This run uses the ASAP7 PDK with modified .lib files. The gates' delay, capacitance and power values were changed, so the results differ from those of the original ASAP7. The other PDK files (.lef, .gds, wire RC) are unchanged.

$ cat src/rtl/neural_pkg.sv
// Shared types and helpers for the neural datapath blocks.
//   WEIGHT_W / DATA_W : byte widths of weights and activations
//   FRAC_BITS         : default fractional bits of the fixed-point format (64 = 1.0)
//   state_e           : neuron sequencing states
//   saturate8         : clamp a signed value to the 8-bit range [-128, 127]
package neural_pkg;

    localparam int WEIGHT_W  = 8;
    localparam int DATA_W    = 8;
    localparam int FRAC_BITS = 6;

    typedef enum logic [1:0] {
        IDLE = 2'd0,
        MAC  = 2'd1,
        BIAS = 2'd2,
        OUT  = 2'd3
    } state_e;

    function automatic logic signed [7:0] saturate8(input logic signed [31:0] v);
        if (v > 32'sd127)
            return 8'sd127;
        else if (v < -32'sd128)
            return 8'h80;
        else
            return v[7:0];
    endfunction

endpackage

$ cat src/rtl/mac_datapath.sv
// Serial multiply-accumulate datapath of one neuron.
//   clk, rst_n  : clock, async active-low reset (clears the accumulator)
//   clr_i       : zero the accumulator
//   mac_en_i    : acc += sext(w_i * x_i)
//   bias_en_i   : acc += sext(b_i) <<< FRAC_BITS
//   y_o         : saturated (optionally rectified) activation of the NEXT
//                 accumulator value, so the caller can register it on the
//                 same edge that adds the bias.
// Build option: NEURON_RELU_EN clamps negative activations to 0.
module mac_datapath #(
    parameter int ACC_W     = 20,
    parameter int FRAC_BITS = neural_pkg::FRAC_BITS
) (
    input  logic              clk,
    input  logic              rst_n,
    input  logic              clr_i,
    input  logic              mac_en_i,
    input  logic              bias_en_i,
    input  logic signed [7:0] w_i,
    input  logic signed [7:0] x_i,
    input  logic signed [7:0] b_i,
    output logic signed [7:0] y_o
);
    import neural_pkg::*;

    logic signed [ACC_W-1:0] acc_q, acc_d;
    logic signed [15:0]      prod;
    logic signed [ACC_W-1:0] bias_ext;
    logic signed [ACC_W-1:0] shifted;
    logic signed [7:0]       sat;

    assign prod     = w_i * x_i;
    assign bias_ext = ACC_W'(b_i) <<< FRAC_BITS;

    always_comb begin
        acc_d = acc_q;
        if (clr_i)
            acc_d = '0;
        else if (mac_en_i)
            acc_d = acc_q + ACC_W'(prod);
        else if (bias_en_i)
            acc_d = acc_q + bias_ext;
    end

    always_ff @(posedge clk or negedge rst_n) begin
        if (!rst_n)
            acc_q <= '0;
        else
            acc_q <= acc_d;
    end

    // Arithmetic shift floors toward minus infinity.
    assign shifted = acc_d >>> FRAC_BITS;
    assign sat     = saturate8(32'(shifted));

`ifdef NEURON_RELU_EN
    assign y_o = sat[7] ? 8'sd0 : sat;
`else
    assign y_o = sat;
`endif

endmodule

$ cat src/rtl/neuron_unit.sv
// Weighted-sum neuron: captures streamed weight bytes (N_INPUTS weights then
// a bias), and on a rising edge of sum_trigger runs a serial MAC, adds the
// bias and emits a saturated 8-bit activation with a one-cycle y_valid.
//   clk, reset   : clock, async active-low reset
//   weight/write : weight byte and capture strobe (IDLE only)
//   sum_trigger  : start request, edge-detected internally
//   x_in         : packed signed inputs, held stable while busy
//   y_out/y_valid: result and its update pulse
//   busy         : edge accepted through the y_valid cycle
//   wr_count     : weights loaded since last clear (saturating)
//   wr_err       : sticky, write attempted while busy
// Build option: NEURON_RELU_EN (see mac_datapath) rectifies the result.
module neuron_unit #(
    parameter int  N_INPUTS  = 3,
    parameter int  FRAC_BITS = neural_pkg::FRAC_BITS,
    parameter int  ACC_W     = 20,
    localparam int WC_W      = $clog2(N_INPUTS + 2)
) (
    input  logic                    clk,
    input  logic                    reset,
    input  logic signed [7:0]       weight,
    input  logic                    write,
    input  logic                    sum_trigger,
    input  logic [8*N_INPUTS-1:0]   x_in,
    output logic signed [7:0]       y_out,
    output logic                    y_valid,
    output logic                    busy,
    output logic [WC_W-1:0]         wr_count,
    output logic                    wr_err
);
    import neural_pkg::*;

    localparam int PTR_W = $clog2(N_INPUTS + 1);
    localparam int IDX_W = (N_INPUTS > 1) ? $clog2(N_INPUTS) : 1;

    state_e              state_q, state_d;
    logic                trig_q;
    logic                trig_edge;
    logic [IDX_W-1:0]    idx_q;
    logic                busy_q;
    logic                y_valid_q;
    logic signed [7:0]   y_out_q;
    logic [PTR_W-1:0]    wr_ptr_q;
    logic [WC_W-1:0]     wr_count_q;
    logic                wr_err_q;
    logic signed [7:0]   wbuf_q [N_INPUTS+1];
    logic signed [7:0]   x_arr  [N_INPUTS];
    logic signed [7:0]   y_dp;

    for (genvar g = 0; g < N_INPUTS; g++) begin : g_x
        assign x_arr[g] = x_in[8*g +: 8];
    end

    assign trig_edge = sum_trigger & ~trig_q;

    always_comb begin
        state_d = state_q;
        case (state_q)
            IDLE: if (trig_edge) state_d = MAC;
            MAC:  if (idx_q == IDX_W'(N_INPUTS - 1)) state_d = BIAS;
            BIAS: state_d = OUT;
            OUT:  state_d = IDLE;
            default: state_d = IDLE;
        endcase
    end

    always_ff @(posedge clk or negedge reset) begin
        if (!reset) begin
            state_q    <= IDLE;
            trig_q     <= 1'b0;
            idx_q      <= '0;
            busy_q     <= 1'b0;
            y_valid_q  <= 1'b0;
            y_out_q    <= '0;
            wr_ptr_q   <= '0;
            wr_count_q <= '0;
            wr_err_q   <= 1'b0;
        end else begin
            state_q   <= state_d;
            trig_q    <= sum_trigger;
            // Result is registered on the BIAS->OUT edge, so it is visible
            // during the OUT cycle together with y_valid.
            y_valid_q <= (state_q == BIAS);
            if (state_q == BIAS)
                y_out_q <= y_dp;

            case (state_q)
                IDLE: if (trig_edge) begin
                    busy_q <= 1'b1;
                    idx_q  <= '0;
                end
                MAC:  idx_q <= idx_q + 1'b1;
                OUT: begin
                    busy_q     <= 1'b0;
                    wr_ptr_q   <= '0;
                    wr_count_q <= '0;
                end
                default: ;
            endcase

            if (write) begin
                if (state_q == IDLE) begin
                    wr_ptr_q <= (wr_ptr_q == PTR_W'(N_INPUTS)) ? '0 : wr_ptr_q + 1'b1;
                    if (wr_count_q != WC_W'(N_INPUTS + 1))
                        wr_count_q <= wr_count_q + 1'b1;
                end else begin
                    wr_err_q <= 1'b1;
                end
            end
        end
    end

    // Weight storage is deliberately left unreset.
    always_ff @(posedge clk) begin
        if (write && state_q == IDLE)
            wbuf_q[wr_ptr_q] <= weight;
    end

    mac_datapath #(
        .ACC_W     (ACC_W),
        .FRAC_BITS (FRAC_BITS)
    ) u_dp (
        .clk       (clk),
        .rst_n     (reset),
        .clr_i     (state_q == IDLE && trig_edge),
        .mac_en_i  (state_q == MAC),
        .bias_en_i (state_q == BIAS),
        .w_i       (wbuf_q[idx_q]),
        .x_i       (x_arr[idx_q]),
        .b_i       (wbuf_q[N_INPUTS]),
        .y_o       (y_dp)
    );

    assign y_out    = y_out_q;
    assign y_valid  = y_valid_q;
    assign busy     = busy_q;
    assign wr_count = wr_count_q;
    assign wr_err   = wr_err_q;

endmodule
$ cat config.mk
export PLATFORM = asap7
export DESIGN_NAME = neuron_unit
export DESIGN_NICKNAME = d
export VERILOG_FILES = /design/src/rtl/neural_pkg.sv /design/src/rtl/mac_datapath.sv /design/src/rtl/neuron_unit.sv
export SDC_FILE = /design/constraint.sdc
export NUM_CORES = 1
export LEC_CHECK = 0
export BC_NLDM_LIB_FILES = /design/modified/asap7sc7p5t_AO_RVT_FF_nldm_211120.lib /design/modified/asap7sc7p5t_INVBUF_RVT_FF_nldm_220122.lib /design/modified/asap7sc7p5t_OA_RVT_FF_nldm_211120.lib /design/modified/asap7sc7p5t_SIMPLE_RVT_FF_nldm_211120.lib /design/modified/asap7sc7p5t_SEQ_RVT_FF_nldm_220123.lib
export BUFFER_PORTS_ARGS = -buffer_cell BUFx2_ASAP7_75t_R
export CORE_MARGIN = 1.5
export CORE_UTILIZATION = 35
export CORNER = BC
export CTS_BUF_LIST = BUFx8_ASAP7_75t_R
export DETAILED_ROUTE_END_ITERATION = 6
export GPL_TIMING_DRIVEN = 0
export PLACE_DENSITY_LB_ADDON = 0.3
export RECOVER_POWER = 25
export SLEW_MARGIN = 25
export SYNTH_ARGS = -nofsm -noshare
export SYNTH_HDL_FRONTEND = slang
export SYNTH_SLANG_ARGS = --single-unit
$ cat constraint.sdc
# times in ps, capacitances in fF
create_clock -name clk -period 1584 [get_ports clk]
set_clock_uncertainty 10 [all_clocks]
set_input_delay 79.2 -clock clk [delete_from_list [all_inputs] [get_ports clk]]
set_output_delay 79.2 -clock clk [all_outputs]
set_load 0.5 [all_outputs]
$ cat asap7_excerpts/config.mk
# Some lines of asap7/config.mk
# The design's config.mk overrides what is set with ?=.
export DONT_USE_CELLS          = *x1p*_ASAP7* *xp*_ASAP7*
export DONT_USE_CELLS          += SDF* ICG*
export IO_PLACER_H             ?= M4
export IO_PLACER_V             ?= M5
export PLACE_DENSITY ?= 0.60
export MIN_ROUTING_LAYER       ?= M2
export MIN_CLK_ROUTING_LAYER   ?= M4
export MAX_ROUTING_LAYER       ?= M7
$ cat asap7_excerpts/tech.lef
# Some lines of asap7/lef/asap7_tech_1x_201209.lef
LAYER M1
  TYPE ROUTING ;
  DIRECTION VERTICAL ;
  PITCH 0.036 ;
  WIDTH 0.018 ;
END M1
LAYER M2
  TYPE ROUTING ;
  DIRECTION HORIZONTAL ;
  WIDTH 0.018 ;
  PITCH 0.045 0.036 ;
END M2
LAYER M3
  TYPE ROUTING ;
  DIRECTION VERTICAL ;
  PITCH 0.036 ;
  WIDTH 0.018 ;
END M3
LAYER M4
  TYPE ROUTING ;
  DIRECTION HORIZONTAL ;
  PITCH 0.048 ;
  WIDTH 0.024 ;
END M4
LAYER M5
  TYPE ROUTING ;
  DIRECTION VERTICAL ;
  PITCH 0.048 ;
  WIDTH 0.024 ;
END M5
LAYER M6
  TYPE ROUTING ;
  DIRECTION HORIZONTAL ;
  PITCH 0.064 ;
  WIDTH 0.032 ;
END M6
LAYER M7
  TYPE ROUTING ;
  DIRECTION VERTICAL ;
  PITCH 0.064 ;
  WIDTH 0.032 ;
  TYPE ROUTING ;
  DIRECTION VERTICAL ;
END M7
# Some lines of asap7/lef/asap7sc7p5t_28_R_1x_220121a.lef
SITE asap7sc7p5t
  CLASS CORE ;
  SIZE 0.054 BY 0.270 ;
END asap7sc7p5t
$ cat asap7_excerpts/setRC.tcl
# Some lines of asap7/setRC.tcl
# kohm/um and fF/um, for estimates until the routed wires are extracted.
set_layer_rc -layer M2 -resistance 4.62311E-02 -capacitance 1.84542E-01
set_layer_rc -layer M3 -resistance 3.63251E-02 -capacitance 1.53955E-01
set_layer_rc -layer M4 -resistance 2.03083E-02 -capacitance 1.89434E-01
set_layer_rc -layer M5 -resistance 1.93005E-02 -capacitance 1.71593E-01
set_layer_rc -layer M6 -resistance 1.18619E-02 -capacitance 1.76146E-01
set_layer_rc -layer M7 -resistance 1.25311E-02 -capacitance 1.47030E-01
set_wire_rc -signal -resistance 3.23151E-02 -capacitance 1.73323E-01
set_wire_rc -clock -resistance 5.13971E-02 -capacitance 1.44549E-01
$ cat asap7_excerpts/modified/cells.lib
/* Modified .lib (not the original ASAP7 values) */
/* An excerpt, not the whole library; the values are the modified ones that the flow read. It holds,
   for a selection of cell families, the type with the most total area after synthesis of the first
   run. Some cells of the worst setup path after layout of the first run are included. Delay tables
   are given for some arcs of that path, cut to the rows and columns near its slews and loads. Where
   several tables fit an arc's edges, the slowest sets its delay; tables that set no delay on this
   path are left out. Further tables are examples, with their first few index points only. Units and
   nominal conditions, the same in each file, are given once. Other cells, attributes and tables are
   omitted. */
/* /design/modified/asap7sc7p5t_AO_RVT_FF_nldm_211120.lib (modified) */
library (asap7sc7p5t_AO_RVT_FF_nldm_211120) {
  delay_model : table_lookup;
  capacitive_load_unit (1,ff);
  leakage_power_unit : "1pW";
  time_unit : "1ps";
  voltage_unit : "1V";
  nom_voltage : 0.77;
  lu_table_template (delay_template_7x7_x1) {
    variable_1 : input_net_transition;
    variable_2 : total_output_net_capacitance;
  }
  power_lut_template (power_template_7x7_x1) {
    variable_1 : input_transition_time;
    variable_2 : total_output_net_capacitance;
  }
  cell (AO21x1_ASAP7_75t_R) {
    area : 0.08748;
    leakage_power () {
      value : 68.0725;
    }
    pin (Y) {
      direction : output;
      function : "(A1 * A2) + (B)";
      max_capacitance : 46.08;
      timing () {
        related_pin : "A1";
        timing_sense : positive_unate;
        timing_type : combinational;
        cell_fall (delay_template_7x7_x1) {
          index_1 ("10, 20, 40");
          index_2 ("1.44, 2.88");
          values ( \
            "15.7804, 19.1138", \
            "18.3273, 21.6669", \
            "22.0743, 25.5097" \
          );
        }
      }
      internal_power () {
        related_pin : "B";
        when : "(!A1 * !A2)";
        rise_power (power_template_7x7_x1) {
          index_1 ("5, 10, 20");
          index_2 ("0.72, 1.44");
          values ( \
            "0.117089, 0.122598", \
            "0.111467, 0.116", \
            "0.108175, 0.112284" \
          );
        }
      }
    }
    pin (A1) {
      direction : input;
      capacitance : 0.545607;
      rise_capacitance : 0.545607;
      fall_capacitance : 0.538205;
    }
    pin (A2) {
      direction : input;
      capacitance : 0.558072;
      rise_capacitance : 0.558072;
      fall_capacitance : 0.557921;
    }
    pin (B) {
      direction : input;
      capacitance : 0.558327;
      rise_capacitance : 0.5516;
      fall_capacitance : 0.558327;
    }
  }
}
/* /design/modified/asap7sc7p5t_INVBUF_RVT_FF_nldm_220122.lib (modified) */
library (asap7sc7p5t_INVBUF_RVT_FF_nldm_211120) {
  lu_table_template (delay_template_7x7_x1) {
    variable_1 : input_net_transition;
    variable_2 : total_output_net_capacitance;
  }
  cell (BUFx2_ASAP7_75t_R) {
    area : 0.0729;
    leakage_power () {
      value : 66.9735;
    }
    pin (Y) {
      direction : output;
      function : "A";
      max_capacitance : 92.16;
      timing () {
        related_pin : "A";
        timing_sense : positive_unate;
        timing_type : combinational;
        cell_rise (delay_template_7x7_x1) {
          index_1 ("5, 10, 20, 40");
          index_2 ("5.76, 11.52");
          values ( \
            "27.3306, 38.3498", \
            "29.5154, 40.5326", \
            "33.3606, 44.3763", \
            "38.7528, 49.8735" \
          );
        }
      }
    }
    pin (A) {
      direction : input;
      capacitance : 0.582812;
      rise_capacitance : 0.582812;
      fall_capacitance : 0.582473;
    }
  }
  cell (INVx1_ASAP7_75t_R) {
    area : 0.04374;
    leakage_power () {
      value : 21.8529;
    }
    pin (Y) {
      direction : output;
      function : "!A";
      max_capacitance : 46.08;
      timing () {
        related_pin : "A";
        timing_sense : negative_unate;
        timing_type : combinational;
        cell_rise (delay_template_7x7_x1) {
          index_1 ("5, 10, 20");
          index_2 ("0.72, 1.44");
          values ( \
            "7.31025, 10.0899", \
            "9.39056, 12.4568", \
            "12.3346, 16.4075" \
          );
        }
      }
    }
    pin (A) {
      direction : input;
      capacitance : 0.55381;
      rise_capacitance : 0.553779;
      fall_capacitance : 0.55381;
    }
  }
}
/* /design/modified/asap7sc7p5t_OA_RVT_FF_nldm_211120.lib (modified) */
library (asap7sc7p5t_OA_RVT_FF_nldm_211120) {
  lu_table_template (delay_template_7x7_x1) {
    variable_1 : input_net_transition;
    variable_2 : total_output_net_capacitance;
  }
  cell (OA211x2_ASAP7_75t_R) {
    area : 0.11664;
    leakage_power () {
      value : 91.1921;
    }
    pin (Y) {
      direction : output;
      function : "(A1 * B * C) + (A2 * B * C)";
      max_capacitance : 92.16;
      timing () {
        related_pin : "B";
        timing_sense : positive_unate;
        timing_type : combinational;
        when : "(A1 * A2 * C)";
        cell_fall (delay_template_7x7_x1) {
          index_1 ("10, 20");
          index_2 ("1.44, 2.88");
          values ( \
            "36.6586, 40.5406", \
            "40.881, 44.7686" \
          );
        }
      }
    }
    pin (A1) {
      direction : input;
      capacitance : 0.443756;
      rise_capacitance : 0.440044;
      fall_capacitance : 0.443756;
    }
    pin (A2) {
      direction : input;
      capacitance : 0.467744;
      rise_capacitance : 0.467455;
      fall_capacitance : 0.467744;
    }
    pin (B) {
      direction : input;
      capacitance : 0.358354;
      rise_capacitance : 0.358354;
      fall_capacitance : 0.352839;
    }
    pin (C) {
      direction : input;
      capacitance : 0.366754;
      rise_capacitance : 0.366754;
      fall_capacitance : 0.360096;
    }
  }
}
/* /design/modified/asap7sc7p5t_SIMPLE_RVT_FF_nldm_211120.lib (modified) */
library (asap7sc7p5t_SIMPLE_RVT_FF_nldm_250407) {
  lu_table_template (delay_template_7x7) {
    variable_1 : input_net_transition;
    variable_2 : total_output_net_capacitance;
  }
  power_lut_template (power_template_7x7) {
    variable_1 : input_transition_time;
    variable_2 : total_output_net_capacitance;
  }
  cell (AND2x2_ASAP7_75t_R) {
    area : 0.08748;
    cell_leakage_power : 50.2642;
    leakage_power () {
      value : 50.2642;
    }
    pin (Y) {
      direction : output;
      function : "(A * B)";
      max_capacitance : 92.16;
      timing () {
        related_pin : "A";
        timing_sense : positive_unate;
        timing_type : combinational;
        cell_rise (delay_template_7x7) {
          index_1 ("5, 10");
          index_2 ("1.44, 2.88");
          values ( \
            "13.1938, 15.453", \
            "14.0745, 16.3315" \
          );
        }
      }
    }
    pin (A) {
      direction : input;
      capacitance : 0.41849;
      rise_capacitance : 0.41849;
      fall_capacitance : 0.410135;
    }
    pin (B) {
      direction : input;
      capacitance : 0.426988;
      rise_capacitance : 0.426343;
      fall_capacitance : 0.426988;
    }
  }
  cell (FAx1_ASAP7_75t_R) {
    area : 0.20412;
    cell_leakage_power : 81.4408;
    leakage_power () {
      value : 81.4408;
    }
    pin (CON) {
      direction : output;
      function : "(!A * !B) + (!A * !CI) + (!B * !CI)";
      max_capacitance : 46.08;
      timing () {
        related_pin : "CI";
        timing_sense : negative_unate;
        timing_type : combinational;
        when : "(!A * B)";
        cell_rise (delay_template_7x7) {
          index_1 ("20, 40");
          index_2 ("1.44, 2.88, 5.76");
          values ( \
            "16.8412, 22.719, 34.2979", \
            "21.3811, 27.6084, 39.1927" \
          );
        }
      }
      internal_power () {
        related_pin : "CI";
        rise_power (power_template_7x7) {
          index_1 ("5, 10");
          index_2 ("0.72, 1.44");
          values ( \
            "0.400295, 0.403052", \
            "0.394404, 0.398727" \
          );
        }
      }
    }
    pin (SN) {
      direction : output;
      function : "(A * B * !CI) + (A * !B * CI) + (!A * B * CI) + (!A * !B * !CI)";
      max_capacitance : 46.08;
    }
    pin (A) {
      direction : input;
      capacitance : 1.57333;
      rise_capacitance : 1.57333;
      fall_capacitance : 1.57188;
    }
    pin (B) {
      direction : input;
      capacitance : 1.72632;
      rise_capacitance : 1.72381;
      fall_capacitance : 1.72632;
    }
    pin (CI) {
      direction : input;
      capacitance : 1.27149;
      rise_capacitance : 1.26976;
      fall_capacitance : 1.27149;
    }
  }
  cell (NAND2x1_ASAP7_75t_R) {
    area : 0.08748;
    cell_leakage_power : 48.195;
    leakage_power () {
      value : 48.195;
    }
    pin (Y) {
      direction : output;
      function : "(!A) + (!B)";
      max_capacitance : 46.08;
    }
    pin (A) {
      direction : input;
      capacitance : 1.18688;
      rise_capacitance : 1.18688;
      fall_capacitance : 1.14984;
    }
    pin (B) {
      direction : input;
      capacitance : 1.1886;
      rise_capacitance : 1.18683;
      fall_capacitance : 1.1886;
    }
  }
  cell (NAND3x2_ASAP7_75t_R) {
    area : 0.2916;
    pin (Y) {
      direction : output;
      function : "(!A) + (!B) + (!C)";
      max_capacitance : 92.16;
      timing () {
        related_pin : "B";
        timing_sense : negative_unate;
        timing_type : combinational;
        cell_rise (delay_template_7x7) {
          index_1 ("10, 20, 40");
          index_2 ("1.44, 2.88");
          values ( \
            "15.7642, 18.7603", \
            "20.1769, 23.5171", \
            "26.789, 31.057" \
          );
        }
      }
    }
    pin (A) {
      direction : input;
      capacitance : 3.18021;
      rise_capacitance : 3.16906;
      fall_capacitance : 3.18021;
    }
    pin (B) {
      direction : input;
      capacitance : 3.10303;
      rise_capacitance : 3.10303;
      fall_capacitance : 3.00429;
    }
    pin (C) {
      direction : input;
      capacitance : 2.87903;
      rise_capacitance : 2.87903;
      fall_capacitance : 2.77203;
    }
  }
  cell (NOR2x1_ASAP7_75t_R) {
    area : 0.08748;
    cell_leakage_power : 25.2301;
    leakage_power () {
      value : 25.2301;
    }
    pin (Y) {
      direction : output;
      function : "(!A * !B)";
      max_capacitance : 46.08;
      timing () {
        related_pin : "A";
        timing_sense : negative_unate;
        timing_type : combinational;
        cell_fall (delay_template_7x7) {
          index_1 ("10, 20, 40");
          index_2 ("2.88, 5.76, 11.52");
          values ( \
            "11.6795, 17.4442, 28.8374", \
            "14.3513, 20.1514, 31.5585", \
            "18.5696, 25.4724, 37.0696" \
          );
        }
      }
    }
    pin (A) {
      direction : input;
      capacitance : 1.12212;
      rise_capacitance : 1.08433;
      fall_capacitance : 1.12212;
    }
    pin (B) {
      direction : input;
      capacitance : 1.13732;
      rise_capacitance : 1.13732;
      fall_capacitance : 1.1353;
    }
  }
  cell (OR2x2_ASAP7_75t_R) {
    area : 0.08748;
    cell_leakage_power : 81.1672;
    leakage_power () {
      value : 81.1672;
    }
    pin (Y) {
      direction : output;
      function : "(A) + (B)";
      max_capacitance : 92.16;
      timing () {
        related_pin : "B";
        timing_sense : positive_unate;
        timing_type : combinational;
        cell_rise (delay_template_7x7) {
          index_1 ("40, 80");
          index_2 ("1.44, 2.88");
          values ( \
            "21.6832, 24.0893", \
            "26.7702, 29.2902" \
          );
        }
      }
    }
    pin (A) {
      direction : input;
      capacitance : 0.585601;
      rise_capacitance : 0.572741;
      fall_capacitance : 0.585601;
    }
    pin (B) {
      direction : input;
      capacitance : 0.583483;
      rise_capacitance : 0.583483;
      fall_capacitance : 0.5829;
    }
  }
  cell (TIEHIx1_ASAP7_75t_R) {
    area : 0.04374;
    cell_leakage_power : 0.553501;
    leakage_power () {
      value : 0.553501;
    }
    pin (H) {
      direction : output;
      function : "1";
    }
  }
  cell (XNOR2x2_ASAP7_75t_R) {
    area : 0.16038;
    cell_leakage_power : 114.23;
    leakage_power () {
      value : 114.23;
    }
    pin (Y) {
      direction : output;
      function : "(A * B) + (!A * !B)";
      max_capacitance : 92.16;
      timing () {
        related_pin : "A";
        timing_sense : non_unate;
        timing_type : combinational;
        cell_rise (delay_template_7x7) {
          index_1 ("5, 10");
          index_2 ("1.44, 2.88, 5.76");
          values ( \
            "26.9559, 29.9035, 35.1955", \
            "28.4579, 31.4125, 36.6993" \
          );
        }
      }
    }
    pin (A) {
      direction : input;
      capacitance : 0.779213;
      rise_capacitance : 0.774598;
      fall_capacitance : 0.779213;
    }
    pin (B) {
      direction : input;
      capacitance : 0.730325;
      rise_capacitance : 0.730325;
      fall_capacitance : 0.661116;
    }
  }
}
/* /design/modified/asap7sc7p5t_SEQ_RVT_FF_nldm_220123.lib (modified) */
library (asap7sc7p5t_SEQ_RVT_FF_nldm_220123) {
  lu_table_template (delay_template_7x7) {
    variable_1 : input_net_transition;
    variable_2 : total_output_net_capacitance;
  }
  power_lut_template (passive_power_template_7x1) {
    variable_1 : input_transition_time;
  }
  cell (DFFASRHQNx1_ASAP7_75t_R) {
    area : 0.37908;
    leakage_power () {
      value : 99.1489;
    }
    pin (QN) {
      direction : output;
      function : "IQN";
      max_capacitance : 46.08;
      timing () {
        related_pin : "CLK";
        timing_sense : non_unate;
        timing_type : rising_edge;
        cell_rise (delay_template_7x7) {
          index_1 ("5, 10, 20");
          index_2 ("0.72, 1.44, 2.88");
          values ( \
            "38.0522, 41.6901, 47.6946", \
            "39.6128, 43.261, 49.2684", \
            "42.4018, 46.0505, 52.0573" \
          );
        }
      }
    }
    pin (CLK) {
      direction : input;
      capacitance : 0.367301;
      rise_capacitance : 0.367301;
      fall_capacitance : 0.367159;
      internal_power () {
        when : "(!D * !RESETN * !SETN * !QN)";
        rise_power (passive_power_template_7x1) {
          index_1 ("5, 10");
          values ( \
            "0.331155, 0.326363" \
          );
        }
      }
    }
    pin (D) {
      direction : input;
      capacitance : 0.455103;
      rise_capacitance : 0.455103;
      fall_capacitance : 0.452973;
    }
    pin (RESETN) {
      direction : input;
      capacitance : 0.586124;
      rise_capacitance : 0.586124;
      fall_capacitance : 0.584221;
    }
    pin (SETN) {
      direction : input;
      capacitance : 0.850056;
      rise_capacitance : 0.84834;
      fall_capacitance : 0.850056;
    }
    ff (IQN,IQNN) {
      clear : "!SETN";
      clocked_on : "CLK";
      next_state : "!D";
      preset : "!RESETN";
    }
  }
}
The following results are with the modified .lib, not the original.
# == After elaboration in Yosys (flattened, before gate mapping) ==
# Memory sizes are Yosys's and may differ from the RTL's.
# Cells that the tools add are included.
# Widths: inputs -> output; s select.
# classes
addsub,5
mul,1
div,0
magnitude_cmp,3
n_eq_ne,8
shift,0
mux,25
bitwise_logic,4
n_reduce_logical,10
# ops
cell,n
$mux 20,3
$mux 8,4
$add 20x14->20,1
$add 20x16->20,1
$bmux 8 s2,1
$mul 8x8->16,1
$gt 14x8->1 const B,1
$lt 14x8->1 const B,1
$mux 2,7
$mux 3,4
$eq 2x2->1 const B,4
$pmux 2 s4,1
$reduce_and 2->1,4
$add 2x1->2 const B,2
$ne 2x2->1 const B,2
$pmux 2 s2,1
$reduce_bool 2->1,2
$add 3x1->3 const B,1
$ge 3x3->1 const B,1
$mux 1,3
$ne 3x3->1 const B,1
$not 2->3,1
$reduce_bool 3->1,1
$eq 2x1->1 const B,1
5 further kinds,7
# word_totals
regBits,41
latch_bits,0
ramBits,32
rom_bits,0
inputBits,36
output_inout_bits,14
elab_cells,68
n_memories,1
# mem_list
memory,words,width,read_ports,rd_clocked_by_memory_dff,write_ports,line,source
wbuf_q,4,8,2,0,1,neuron_unit.sv:46,logic signed [7:0] wbuf_q [N_INPUTS+1];

# == Depth between registers and ports, before layout ==
# Gate-level depths: netlist of the first run.
# logic_depth
word_depth,11
ltp_mapped,33
depth_no_buf,27

# == Hierarchy ==
# From an unflattened synthesis of the first run, not the netlist that was laid out.
# unflattened
cells_unflattened,1027
area_unflattened_um2,124.076
# modules_own_cells
module,instances,cells_each,area_each_um2,seq_area_each_um2
mac_datapath,1,713,83.733,7.582
neuron_unit,1,314,40.343,17.292

# == Worst setup path before layout of the first run ==
# No wires, ideal clock.
# synth_path
path_type,flip-flop to flip-flop
start,reg idx_q[0]
end,reg y_out_q[0] (netlist: y_out[0])
setup_time_ps,15.2
arrival_ps,743.9
required_ps,1558.8
path_slack_ps,815.0
path_stages_with_launch,32
n_path_buf,5
synth_period_minus_slack_ps,769.0
cell_sequence,DFFASRHQNx1 > BUFx6f > BUFx6f > BUFx2 > BUFx2 > NAND2x1 > OA211x2 > AO21x1 > BUFx2 > NAND2x1 > FAx1 > FAx1 > XOR2x2 > FAx1 > OR3x1 > INVx1 > OR2x2 > NOR2x1 > FAx1 > INVx1 > FAx1 > OR2x2 > AO21x1 > AO21x1 > OA211x2 > NOR2x1 > AO21x1 > AO32x1 > OR5x1 > NAND3x2 > OA21x2 > AO221x2
# synth_via
elab_chain_len,11
word_cells_on_any_way,13
cone_classes,add/sub: 1; mul: 1; order compare: 2; mux: 7; bitwise: 1; memory: 1
# synth_rtl
item,line,source
from (decl),neuron_unit.sv:39,logic [IDX_W-1:0] idx_q;
from (signal assigned),neuron_unit.sv:92,MAC: idx_q <= idx_q + 1'b1;
$not 2->3 (implied by the code),neuron_unit.sv:129,".x_i (x_arr[idx_q]),"
$bmux 8 s2,neuron_unit.sv:129,
$mux 8 (implied by the code) (2 in a row),neuron_unit.sv:129,
$mul 8x8->16 (*),mac_datapath.sv:32,assign prod = w_i * x_i;
$add 20x16->20 (*),mac_datapath.sv:40,acc_d = acc_q + ACC_W'(prod);
$mux 20 (*),mac_datapath.sv:39,else if (mac_en_i)
$mux 20 (*),mac_datapath.sv:37,if (clr_i)
named net u_dp.acc_d[18],mac_datapath.sv:26,"logic signed [ACC_W-1:0] acc_q, acc_d;"
$lt 14x8->1,neural_pkg.sv:22,else if (v < -32'sd128)
$mux 8,neural_pkg.sv:22,
$mux 8 (*),neural_pkg.sv:20,if (v > 32'sd127)
to (signal assigned),neuron_unit.sv:85,y_out_q <= y_dp;
to (decl),neuron_unit.sv:42,logic signed [7:0] y_out_q;
# The timed path passes the listed nets; every way through them passes the cells marked *. The select of a mux whose other input is x is not followed.
# A chain may end at the register's enable or synchronous reset.

# == Final worst setup path of the first run ==
# layout_path
start,reg idx_q[0]
end,reg y_out_q[3] (netlist: y_out[3])
# Same word-level chain as after synthesis.

# == Use of the excerpt's cells after synthesis of the first run ==
# synth_cell_usage
lib_cell,n,total_area_um2
DFFASRHQNx1,41,15.542
FAx1,72,14.697
AO21x1,92,8.048
AND2x2,86,7.523
XNOR2x2,44,7.057
INVx1,136,5.949
NAND2x1,63,5.511
NOR2x1,60,5.249
BUFx2,48,3.499
OA211x2,28,3.266
OR2x2,22,1.925
NAND3x2,1,0.292
TIEHIx1,1,0.044
types not in the excerpt (31),278,40.605
total,972,119.206

# == Cell delays on the worst setup path of the routed design of the first run ==
# Extracted parasitics: loads include the wires, and delays are computed at the effective capacitance, not at the whole load.
# layout_path_start
path_type,flip-flop to flip-flop
launch_clk_at_ps,59.9
# layout_arcs
lib_cell,arc,edges,input_wire_delay_ps,input_slew_ps,fanout,load_fF,cell_delay_ps
DFFASRHQNx1,CLK->QN,rise->rise,0.0,15.6,1,1.42,44.7
BUFx6f,A->Y,rise->rise,0.1,18.7,9,9.28,25.1
BUFx6f,A->Y,rise->rise,2.1,20.8,10,8.83,25.9
BUFx2,A->Y,rise->rise,1.8,19.5,10,7.62,36.5
BUFx2,A->Y,rise->rise,0.5,37.5,10,8.96,43.8
NAND2x1,B->Y,rise->fall,0.6,44.0,1,0.48,11.5
OA211x2,B->Y,fall->fall,0.0,16.1,1,0.62,37.0
AO21x1,B->Y,fall->fall,0.0,12.4,1,0.63,14.4
BUFx2,A->Y,fall->fall,0.0,6.5,8,9.68,32.2
NAND2x1,B->Y,fall->rise,3.5,44.0,1,1.30,24.1
FAx1,CI->SN,rise->fall,0.1,27.0,1,1.46,32.2
FAx1,CI->SN,fall->fall,0.2,25.7,2,2.00,37.2
(+8 left out),n/a,n/a,n/a,n/a,n/a,n/a,n/a
FAx1,CI->CON,fall->rise,0.2,20.3,4,3.38,24.7
OR2x2,B->Y,rise->rise,0.2,45.2,1,0.61,20.9
AO21x1,A2->Y,rise->rise,0.0,7.2,1,0.56,11.0
AO21x1,A1->Y,rise->rise,0.0,6.2,2,1.06,11.9
OA211x2,B->Y,rise->rise,0.0,8.8,2,2.35,30.4
NOR2x1,A->Y,rise->fall,0.3,17.8,5,4.80,17.3
AO21x1,A1->Y,fall->fall,0.7,25.8,2,1.92,20.4
AO32x1,B1->Y,fall->fall,0.2,12.0,3,3.47,26.5
OR5x1,B->Y,fall->fall,0.4,19.9,1,3.23,39.7
NAND3x2,B->Y,fall->rise,0.5,25.5,2,1.66,22.5
OA21x2,A1->Y,rise->rise,0.2,24.1,7,5.00,35.5
AO221x2,C->Y,rise->rise,1.5,27.6,1,0.50,18.1
# layout_path_end
arrival_ps,878.8
required_ps,1619.5
path_slack_ps,740.6

The following results are with the modified .lib, not the original.
==> results.toml, run 1 <==
[status]
outcome = "complete, no violations"

[place]
dp.cells = 1195
port-buffer-count = 49
gp_congestion = 0.574
dp_hpwl_um = 2150

[route]
drt-initial-drc-count = 199
drt_wl_total_um = 2600
firstDrtPassIters = 4
wl_per_cell_um = 2.15
drc = 0
dr_total_vias = 8570
avgViaCountPerCell = 7.08
final_antenna_net_count = 0

[cells_and_area]
fillers = 1685
final_nets = 1180
syn_to_final_growth_pct = 9.53
final_layout_size_suffix_gt1_share_pct = 37.0
register_area_um2 = 24.9
instances_no_fill = 1211
antennaDiodeCount = 0
multiInputGateArea_um2 = 83.8

[flow_run]
drv_cap = 0

[die]
start_util_pct = 35.8
core_area_um2 = 333
die_w_um = 21.5
num_io_pins = 50
dieArea_um2 = 460
die_h_um = 21.5
fp-row-count = 67

[clocking]
ctsResizeCount = 0
clk_latency_ps = 60
root_buffer = "BUFx8"
postCtsHoldBufs = 0
ctsLongestPathBuffers = 2
clkTransAtPathRegs_ps = 16
cts_tree = "done"
cts.sinks = 73
htreeDepth = 3
tritoncts.num_buffers = 9
post-cts-setup-buffer-count = 0

[global_routing]
overflow = 0
grt_pass1_vias = 7990
grt_pass1_wl_um = 4120
grt_max_degree = 42
grt.total_usage_pct = 6.90

[sta]
rsz0062_at_grt = "no"
drv_slew = 0
finalSetupTns_ps = 0
finalCritPeriodShare_pct = 53.2
hold_viol = 0
fmax_mhz = 1190
finalSetupViolations = 0
worst_pin_slew_ps = 161
final.min_clock_period_ps = 843
hold_slack_ps = 11.6
slew_headroom_pct = 49.7

[synthesis]
async_reset_ff_share_pct = 56.2
synthDistinctLibCells = 44
synth_most_common_cell = "INVx1"
synth_area_leader_cell = "DFFASRHQNx1"
synth_area_leaders = "DFFASRHQNx1 13%, FAx1 12%, DFFHQNx1 7.8%"
syn_area_um2 = 119
synth_warnings = 1
synth_top_area_share_pct = 13.0
synth-seq-cells = 73
ys.flop_type = "DFFASRHQNx1"
avgSynthCellArea_um2 = 0.123
syn_inst = 972
synthTopCellsByCount = "136 x INVx1, 92 x AO21x1, 86 x AND2x2"
ys_seq_area_share_pct = 20.9

[hold_path]
hold_path_class = "in -> reg"

[critical_path]
slowest_delay_ps = 45
startpoint_type = "register"
required_ps = 1619
cp_slowest_cell = "DFFASRHQNx1"
crit_top_cell = "FAx1"
crit_type = "reg -> reg"
critPathCaptureType = "register"
critPathArrivalTime_ps = 879
crit_fanout = 10
## sequential cells by signal (all words and copies together) (netlist names)
register,count
y_valid,1
wbuf_q,32
trig_q,1
busy,1
wr_ptr_q,2
y_out,8
state_q,2
u_dp.acc_q,20
wr_count,3
wr_err,1
idx_q,2
## layout make-up
cell class | count | area share, %
Sequential cell | 73 | 19.1
Tie cell | 41 | 1.37
Multi-Input combinational cell | 704 | 64.2
Timing Repair Buffer | 49 | 2.74
Clock buffer | 9 | 1.21
Buffer | 57 | 3.44
Inverter | 137 | 4.62
Clock inverter | 7 | 0.424
Tap cell | 134 | 2.99
## path summary, 6_finish.rpt
kind | cells past startpoint | endpoint | slack (ps) | from
max reg2reg | 31 | y_out[3]$_DFFE_PN0P_ | 741 | idx_q[0]$_DFFE_PN0P_
min reg2reg | 1 | y_out[7]$_DFFE_PN0P_ | 28 | y_out[7]$_DFFE_PN0P_
min | 1 | trig_q$_DFF_PN0_ | 12 | sum_trigger
min in group asynchronous | 1 | idx_q[1]$_DFFE_PN0P_ | 44 | reset
max | 31 | y_out[3]$_DFFE_PN0P_ | 741 | idx_q[0]$_DFFE_PN0P_
max in group asynchronous | 1 | u_dp.acc_q[18]$_DFF_PN0_ | 1489 | reset
## cells by family after synthesis
logic type	after synthesis	share of synthesized area, %
compound gates	231	22.6
fa+ha+maj	86	13.9
other cells	1	0.0367
flops	73	20.9
xor+xnor	72	9.72
buf+inv	194	8.83
simple gates	315	24.1
## through the flow
step | setup slack [ps] | instance area, µm² | util (%)
floorplan | 815 | 121 | -
global placement | 749 | 128 | 38.6
detailed placement | 747 | 128 | 38.6
CTS | 743 | 131 | 39.2
global route | 712 | 131 | 39.2
finish | 741 | 131 | 39.2
## cell usage in the layout, fill, tap and decap left out, drive strengths merged, types with 4 or more instances in the layout
cell,synthesis,routed
NOR2,60,60
DFFASRHQN,41,41
NAND3,6,6
AO22,7,7
XOR2,25,25
AO221,12,12
AO211,7,7
OA211,28,28
AND4,10,10
OA21,29,29
DFFHQN,32,32
AO21,92,92
OR4,7,7
MAJ,14,14
AO32,14,14
OA31,6,6
OAI21,19,19
AO31,4,4
FA,72,72
NAND2,63,63
AND5,4,4
AND3,33,33
TIEHI,1,41
XNOR2,47,47
BUF,57,115
OR2,22,22
AND2,86,86
INV,137,144
OR3,19,19
## routing by layer
| layer | vias to the layer above | part of all wire, % | wire length [µm] | track usage (%) |
|---|---|---|---|---|
| M3 | 375 | 50 | 1300 | 14.1 |
| M2 | 4937 | 40 | 1050 | 16.4 |
| M5 | 0 | 2.1 | 55 | 1.03 |
| M4 | 46 | 7.5 | 195 | 1.87 |
| M1 | 3212 | - | - | - |
| M6 | 0 | 0 | 0 | 0 |
| M7 | - | 0 | 0 | 0 |
## worst max-delay path, delay by kind of cell (launching register included)
family                   cells  cell delay [ps]
XOR/XNOR                     1               40
adder cells (fa/ha/maj)      5              134
AO/OA/AOI/OAI                9              205
flip-flops                   1               45
buffers and inverters        7              194
AND/OR/NAND/NOR              9              186
Power of run 1 is not shown: default switching activity piles up to over one toggle a cycle in this logic, so the estimate is an artifact.
==> inputs of run 2 (changes only) <==
Clock period 1584 ps to 840 ps, I/O delays scaled along.
The following results are with the modified .lib, not the original.
==> run 2 against run 1 <==
  * Design area up 0.62%
  * Core utilization up 0.25 points
  * Critical path depth down 7
  * Die area unchanged
  * Clock-buffer cell count unchanged
  * Maximum frequency up 3.8%
  * Flip-flop and latch count unchanged
  * Via count up 0.99%
  * Sequential share of layout area down 0.12 points
  * Worst hold slack worse by 5.3 ps
  * Largest cell class unchanged
==> results.toml, run 2 (synthesis gave the netlist of run 1 again) <==
[cells_and_area]
multiInputGateArea_um2 = 83.8
largest_reg_flops = 32
final_layout_size_suffix_gt1_share_pct = 37.5
register_area_um2 = 24.9
largest-register = "wbuf_q"
layout_commonest_cell = "INVx1"
layout_common_cells = "137 x INVx1, 105 x BUFx2, 92 x AO21x1"
antennaDiodeCount = 0
fillers = 1691
final_nets = 1190
syn_to_final_growth_pct = 10.2
final_area_um2 = 131
instances_no_fill = 1221

[global_routing]
grt.total_usage_pct = 6.90
grt_pass1_wl_um = 4130
grt_max_degree = 42
grt_pass1_vias = 8020
overflow = 0

[critical_path]
critPathTopFamily = "XOR/XNOR gates"
cp_slowest_cell = "FAx1"
r2r-end = "y_out[4]$_DFFE_PN0P_"
crit_path_end = "y_out[4]$_DFFE_PN0P_"
r2r_start = "idx_q[0]$_DFFE_PN0P_"
r2r_slack_ps = 28
critPathCaptureType = "register"
slowest_delay_ps = 47
crit_top_cell = "XNOR2x2"
required_ps = 876
crit_path_cell_trace = "BUFx6f > INVx4 > AO21x1 > AO22x1 > BUFx3 > XOR2x2 > NAND2x1 > BUFx3 > OA21x2 > FAx1 > INVx1 > XNOR2x2 > FAx1 > XNOR2x2 > XNOR2x2 > AND5x1 > OA211x2 > OR4x1 > XOR2x2 > NAND3x1 > AO31x2 > AO211x2 > OA21x2 > AO221x2"
ff2ff_path_depth = 24
critPathArrivalTime_ps = 848
startpoint_type = "register"
cp-startpoint = "idx_q[0]$_DFFE_PN0P_"
path_buf_inv = 5
crit_cells = 24
crit_type = "reg -> reg"
crit_fanout = 10

[clocking]
cts.sinks = 73
ctsLongestPathBuffers = 2
cts_tree = "done"
htreeDepth = 3
tritoncts.num_buffers = 9
clk_latency_ps = 61
root_buffer = "BUFx8"
clkTransAtPathRegs_ps = 17

[hold_path]
hold_path_class = "in -> async"

[sta]
finalCritPeriodShare_pct = 96.7
final.min_clock_period_ps = 812
hold_viol = 0
finalSetupTns_ps = 0
drv_slew = 0
finalSetupViolations = 0
fmax_mhz = 1230
slew_headroom_pct = 51.1
rsz0062_at_grt = "no"
worst_pin_slew_ps = 157

[route]
drt_wl_total_um = 2600
dr_total_vias = 8655
wl_per_cell_um = 2.13
drt-initial-drc-count = 204
firstDrtPassIters = 4
drc = 0
final_antenna_net_count = 0
avgViaCountPerCell = 7.09

[die]
die_h_um = 21.5
start_util_pct = 35.8
num_io_pins = 50
fp-row-count = 67
dieArea_um2 = 460
core_area_um2 = 333
die_w_um = 21.5

[place]
postPlaceCellArea_um2 = 128
dp_hpwl_um = 2150
gp_congestion = 0.574
port-buffer-count = 49
dp.cells = 1195

[status]
outcome = "complete, no violations"

[flow_run]
drv_cap = 0
[run 2: worst reg2reg max path, stage by stage, from the launching register on]
cell	delay (ps)
DFFASRHQNx1	45
BUFx6f	27
INVx4	20
AO21x1	19
AO22x1	15
BUFx3	27
XOR2x2	44
NAND2x1	34
BUFx3	47
OA21x2	31
FAx1	42
INVx1	38
XNOR2x2	43
FAx1	47
XNOR2x2	41
XNOR2x2	41
AND5x1	21
OA211x2	34
OR4x1	32
XOR2x2	34
NAND3x1	22
AO31x2	18
AO211x2	18
OA21x2	29
AO221x2	20
[run 2: stage by stage]
stage | hold WS, ps | worst slack (ps) | util (%)
2_1_floorplan | 14.6 | 71.0 | -
3_3_place_gp | 27.7 | 5.30 | 38.6
3_5_place_dp | 28.3 | 3.21 | 38.6
4_1_cts | 7.01 | 7.05 | 39.4
5_1_grt | 5.98 | 0.307 | 39.4
6_report | 6.35 | 27.6 | 39.4
[run 2: timing repair]
action / CTS / global route
setup endpoints to repair: 7 / 7
gates resized for setup: 0 / 4
hold buffers: 11 / 0
hold endpoints to repair: 32 / 0
setup buffers: 0 / 0
cloned: 0 / 0
pin swaps: 0 / 0
[run 2: layout make-up]
type                            count  share of cell area, %
Multi-Input combinational cell    704                   63.8
Sequential cell                    73                   18.9
Inverter                          137                   4.59
Buffer                             56                   3.43
Timing Repair Buffer               60                   3.33
Tap cell                          134                   2.97
Tie cell                           41                   1.37
Clock buffer                        9                   1.20
Clock inverter                      7                  0.422
[run 2: layer usage]
layer,wire length (µm),part of all wire (%),up-vias,global-route usage (%)
M1,-,-,3233,-
M2,1040,40,4977,16.4
M3,1300,50,402,14.1
M4,203,7.8,43,1.87
M5,53,2.0,0,1.03
M6,0,0,0,0
M7,0,0,-,0
[run 2: worst min path at each step]
stage,to,from,cells after the start
6_report,wr_ptr_q[1]$_DFF_PN0_,reset,1
5_1_grt,wbuf_q[2][7]$_DFFE_PP_,weight[7],3
4_1_cts,wbuf_q[1][7]$_DFFE_PP_,weight[7],3
3_5_place_dp,y_out[7]$_DFFE_PN0P_,y_out[7]$_DFFE_PN0P_,1
3_3_place_gp,y_out[7]$_DFFE_PN0P_,y_out[7]$_DFFE_PN0P_,1
2_1_floorplan,busy$_DFFE_PN0P_,reset,0
Power of run 2 is left out for the same reason.
==> inputs of run 3 (changes only) <==
Settings changed: SYNTH_HIERARCHICAL set to 1, SYNTH_MINIMUM_KEEP_SIZE set to 0.
The following results are with the modified .lib, not the original.
==> run 3 against run 2 <==
  * Die area rose by 3.5%
  * Flip-flop and latch count stayed put
  * Worst hold slack got worse by 2.6 ps
  * Register-to-register slack lost 3 ps
  * Sequential share of layout area fell by 0.88 points
  * Worst setup slack got worse by 2.8 ps
  * Maximum frequency down 0.34%
  * Final cell count rose by 5.6%
  * Highest routed layer unchanged
==> results.toml, run 3 <==
[clocking]
cts.sinks = 73
ctsLongestPathBuffers = 2
tritoncts.num_buffers = 9
htreeDepth = 3
clk_latency_ps = 59
clkTransAtPathRegs_ps = 16
cts_tree = "done"
root_buffer = "BUFx8"

[place]
dp_hpwl_um = 2160
post-place-ws_ps = -56.0
port-buffer-count = 48
gp_congestion = 0.560

[route]
avgViaCountPerCell = 7.05
drt_wl_total_um = 2710
drt-initial-drc-count = 247
drc = 0
final_antenna_net_count = 0
firstDrtPassIters = 4
dr_total_vias = 9088
wl_per_cell_um = 2.10

[critical_path]
required_ps = 883
crit_fanout = 10
startpoint_type = "register"
cp_slowest_cell = "DFFASRHQNx1"
critPathArrivalTime_ps = 858
path_buf_inv = 3
crit_type = "reg -> reg"
critPathTopFamily = "compound AO/OA/AOI/OAI gates"
slowest_delay_ps = 45
critPathCaptureType = "register"

[synthesis]
ys.flop_type = "DFFASRHQNx1"
synthTopCellsByCount = "156 x INVx1, 79 x AO21x1, 69 x FAx1"
async_reset_ff_share_pct = 56.2
synth_top_area_share_pct = 12.5
synth_area_leader_cell = "DFFASRHQNx1"
syn_area_um2 = 124
ys_seq_area_share_pct = 20.0
synthDistinctLibCells = 46
avgSynthCellArea_um2 = 0.121
synth_most_common_cell = "INVx1"
syn_inst = 1027
synth_area_leaders = "DFFASRHQNx1 13%, FAx1 11%, DFFHQNx1 7.5%"
synth_warnings = 33
synth-seq-cells = 73

[flow_run]
drv_cap = 0

[die]
die_h_um = 21.8
dieArea_um2 = 476
core_area_um2 = 350
num_io_pins = 50
die_w_um = 21.8
start_util_pct = 35.4
fp-row-count = 69

[global_routing]
grt_pass1_wl_um = 4300
grt_pass1_vias = 8411
grt.total_usage_pct = 6.76
overflow = 0
grt_max_degree = 42

[cells_and_area]
antennaDiodeCount = 0
syn_to_final_growth_pct = 11.1
layout_common_cells = "155 x INVx1, 97 x BUFx2, 79 x AO21x1"
final_layout_size_suffix_gt1_share_pct = 36.8
layout_commonest_cell = "INVx1"
fillers = 1750
largest_reg_flops = 32
largest-register = "wbuf_q"
final_nets = 1251
post-route-util_pct = 39.4

[sta]
finalSetupViolations = 0
setup_ws_ps = 24.9
slew_headroom_pct = 52.2
hold_slack_ps = 3.73
hold_viol = 0
worst_pin_slew_ps = 153
drv_slew = 0
fmax_mhz = 1230
finalCritPeriodShare_pct = 97.0
final.min_clock_period_ps = 815
finalSetupTns_ps = 0

[status]
outcome = "complete, no violations"

[hold_path]
hold_path_class = "in -> async"
## run 3: changes by cell type after synthesis, sizes merged, moves of 8 or more
cell and change:
AND2 -20, AND4 +19, AO221 -8, INV +21
NOR2 -15, OA21 +9, OR3 +9, OR4 +17
## run 3: final timing paths
check	start	endpoint	slack, ps	cells after the start
max	idx_q[0]$_DFFE_PN0P_	y_out[0]$_DFFE_PN0P_	25	29
min	reset	wr_err$_DFFE_PN0P_	4	1
max reg2reg	idx_q[0]$_DFFE_PN0P_	y_out[0]$_DFFE_PN0P_	25	29
min reg2reg	wbuf_q[1][4]$_DFFE_PP_	wbuf_q[1][4]$_DFFE_PP_	25	1
max in group asynchronous	reset	u_dp/acc_q[10]$_DFF_PN0_	785	1
min in group clk	weight[3]	wbuf_q[0][3]$_DFFE_PP_	10	3
## run 3: through the flow
stage,cells,area (µm²)
after floorplan,1066,126
after global placement,1252,133
after detailed placement,1252,133
after CTS,1284,137
after global routing,1289,138
final,1289,138
## run 3: cell type report
type | instances | area, µm² | area share [%]
multi-input cells | 731 | 87.1 | 63.2
flip-flops and latches | 73 | 24.9 | 18.1
inverters | 158 | 6.98 | 5.07
repair buffers | 73 | 5.51 | 4.00
plain buffers | 59 | 5.47 | 3.97
well taps | 138 | 4.02 | 2.92
tie cells | 41 | 1.79 | 1.30
clock buffers | 9 | 1.57 | 1.14
clock inverters | 7 | 0.467 | 0.339
## run 3: kinds of logic after synthesis
logic type | share of synthesized area [%]
adder cells (fa/ha/maj) | 13.1
AO/OA/AOI/OAI | 21.8
AND/OR/NAND/NOR | 24.5
flip-flops | 20.0
buffers and inverters | 9.75
other | 0.0705
XOR/XNOR | 10.6
## run 3: layer usage
layer	track usage [%]	wire length, µm	up-vias
M7	0	0	-
M6	0	0	0
M5	0.919	26	0
M4	0.829	173	32
M3	13.5	1320	402
M2	17.4	1190	5186
M1	-	-	3468
## run 3: repair_timing
item / in CTS / in global routing
pin swaps: 4 / 4
resized for setup: 12 / 15
hold buffers: 11 / 0
hold endpoints to repair: 10 / 0
cloned: 0 / 1
setup buffers: 6 / 7
setup endpoints to repair: 7 / 7
Power of run 3 is left out for the same reason.
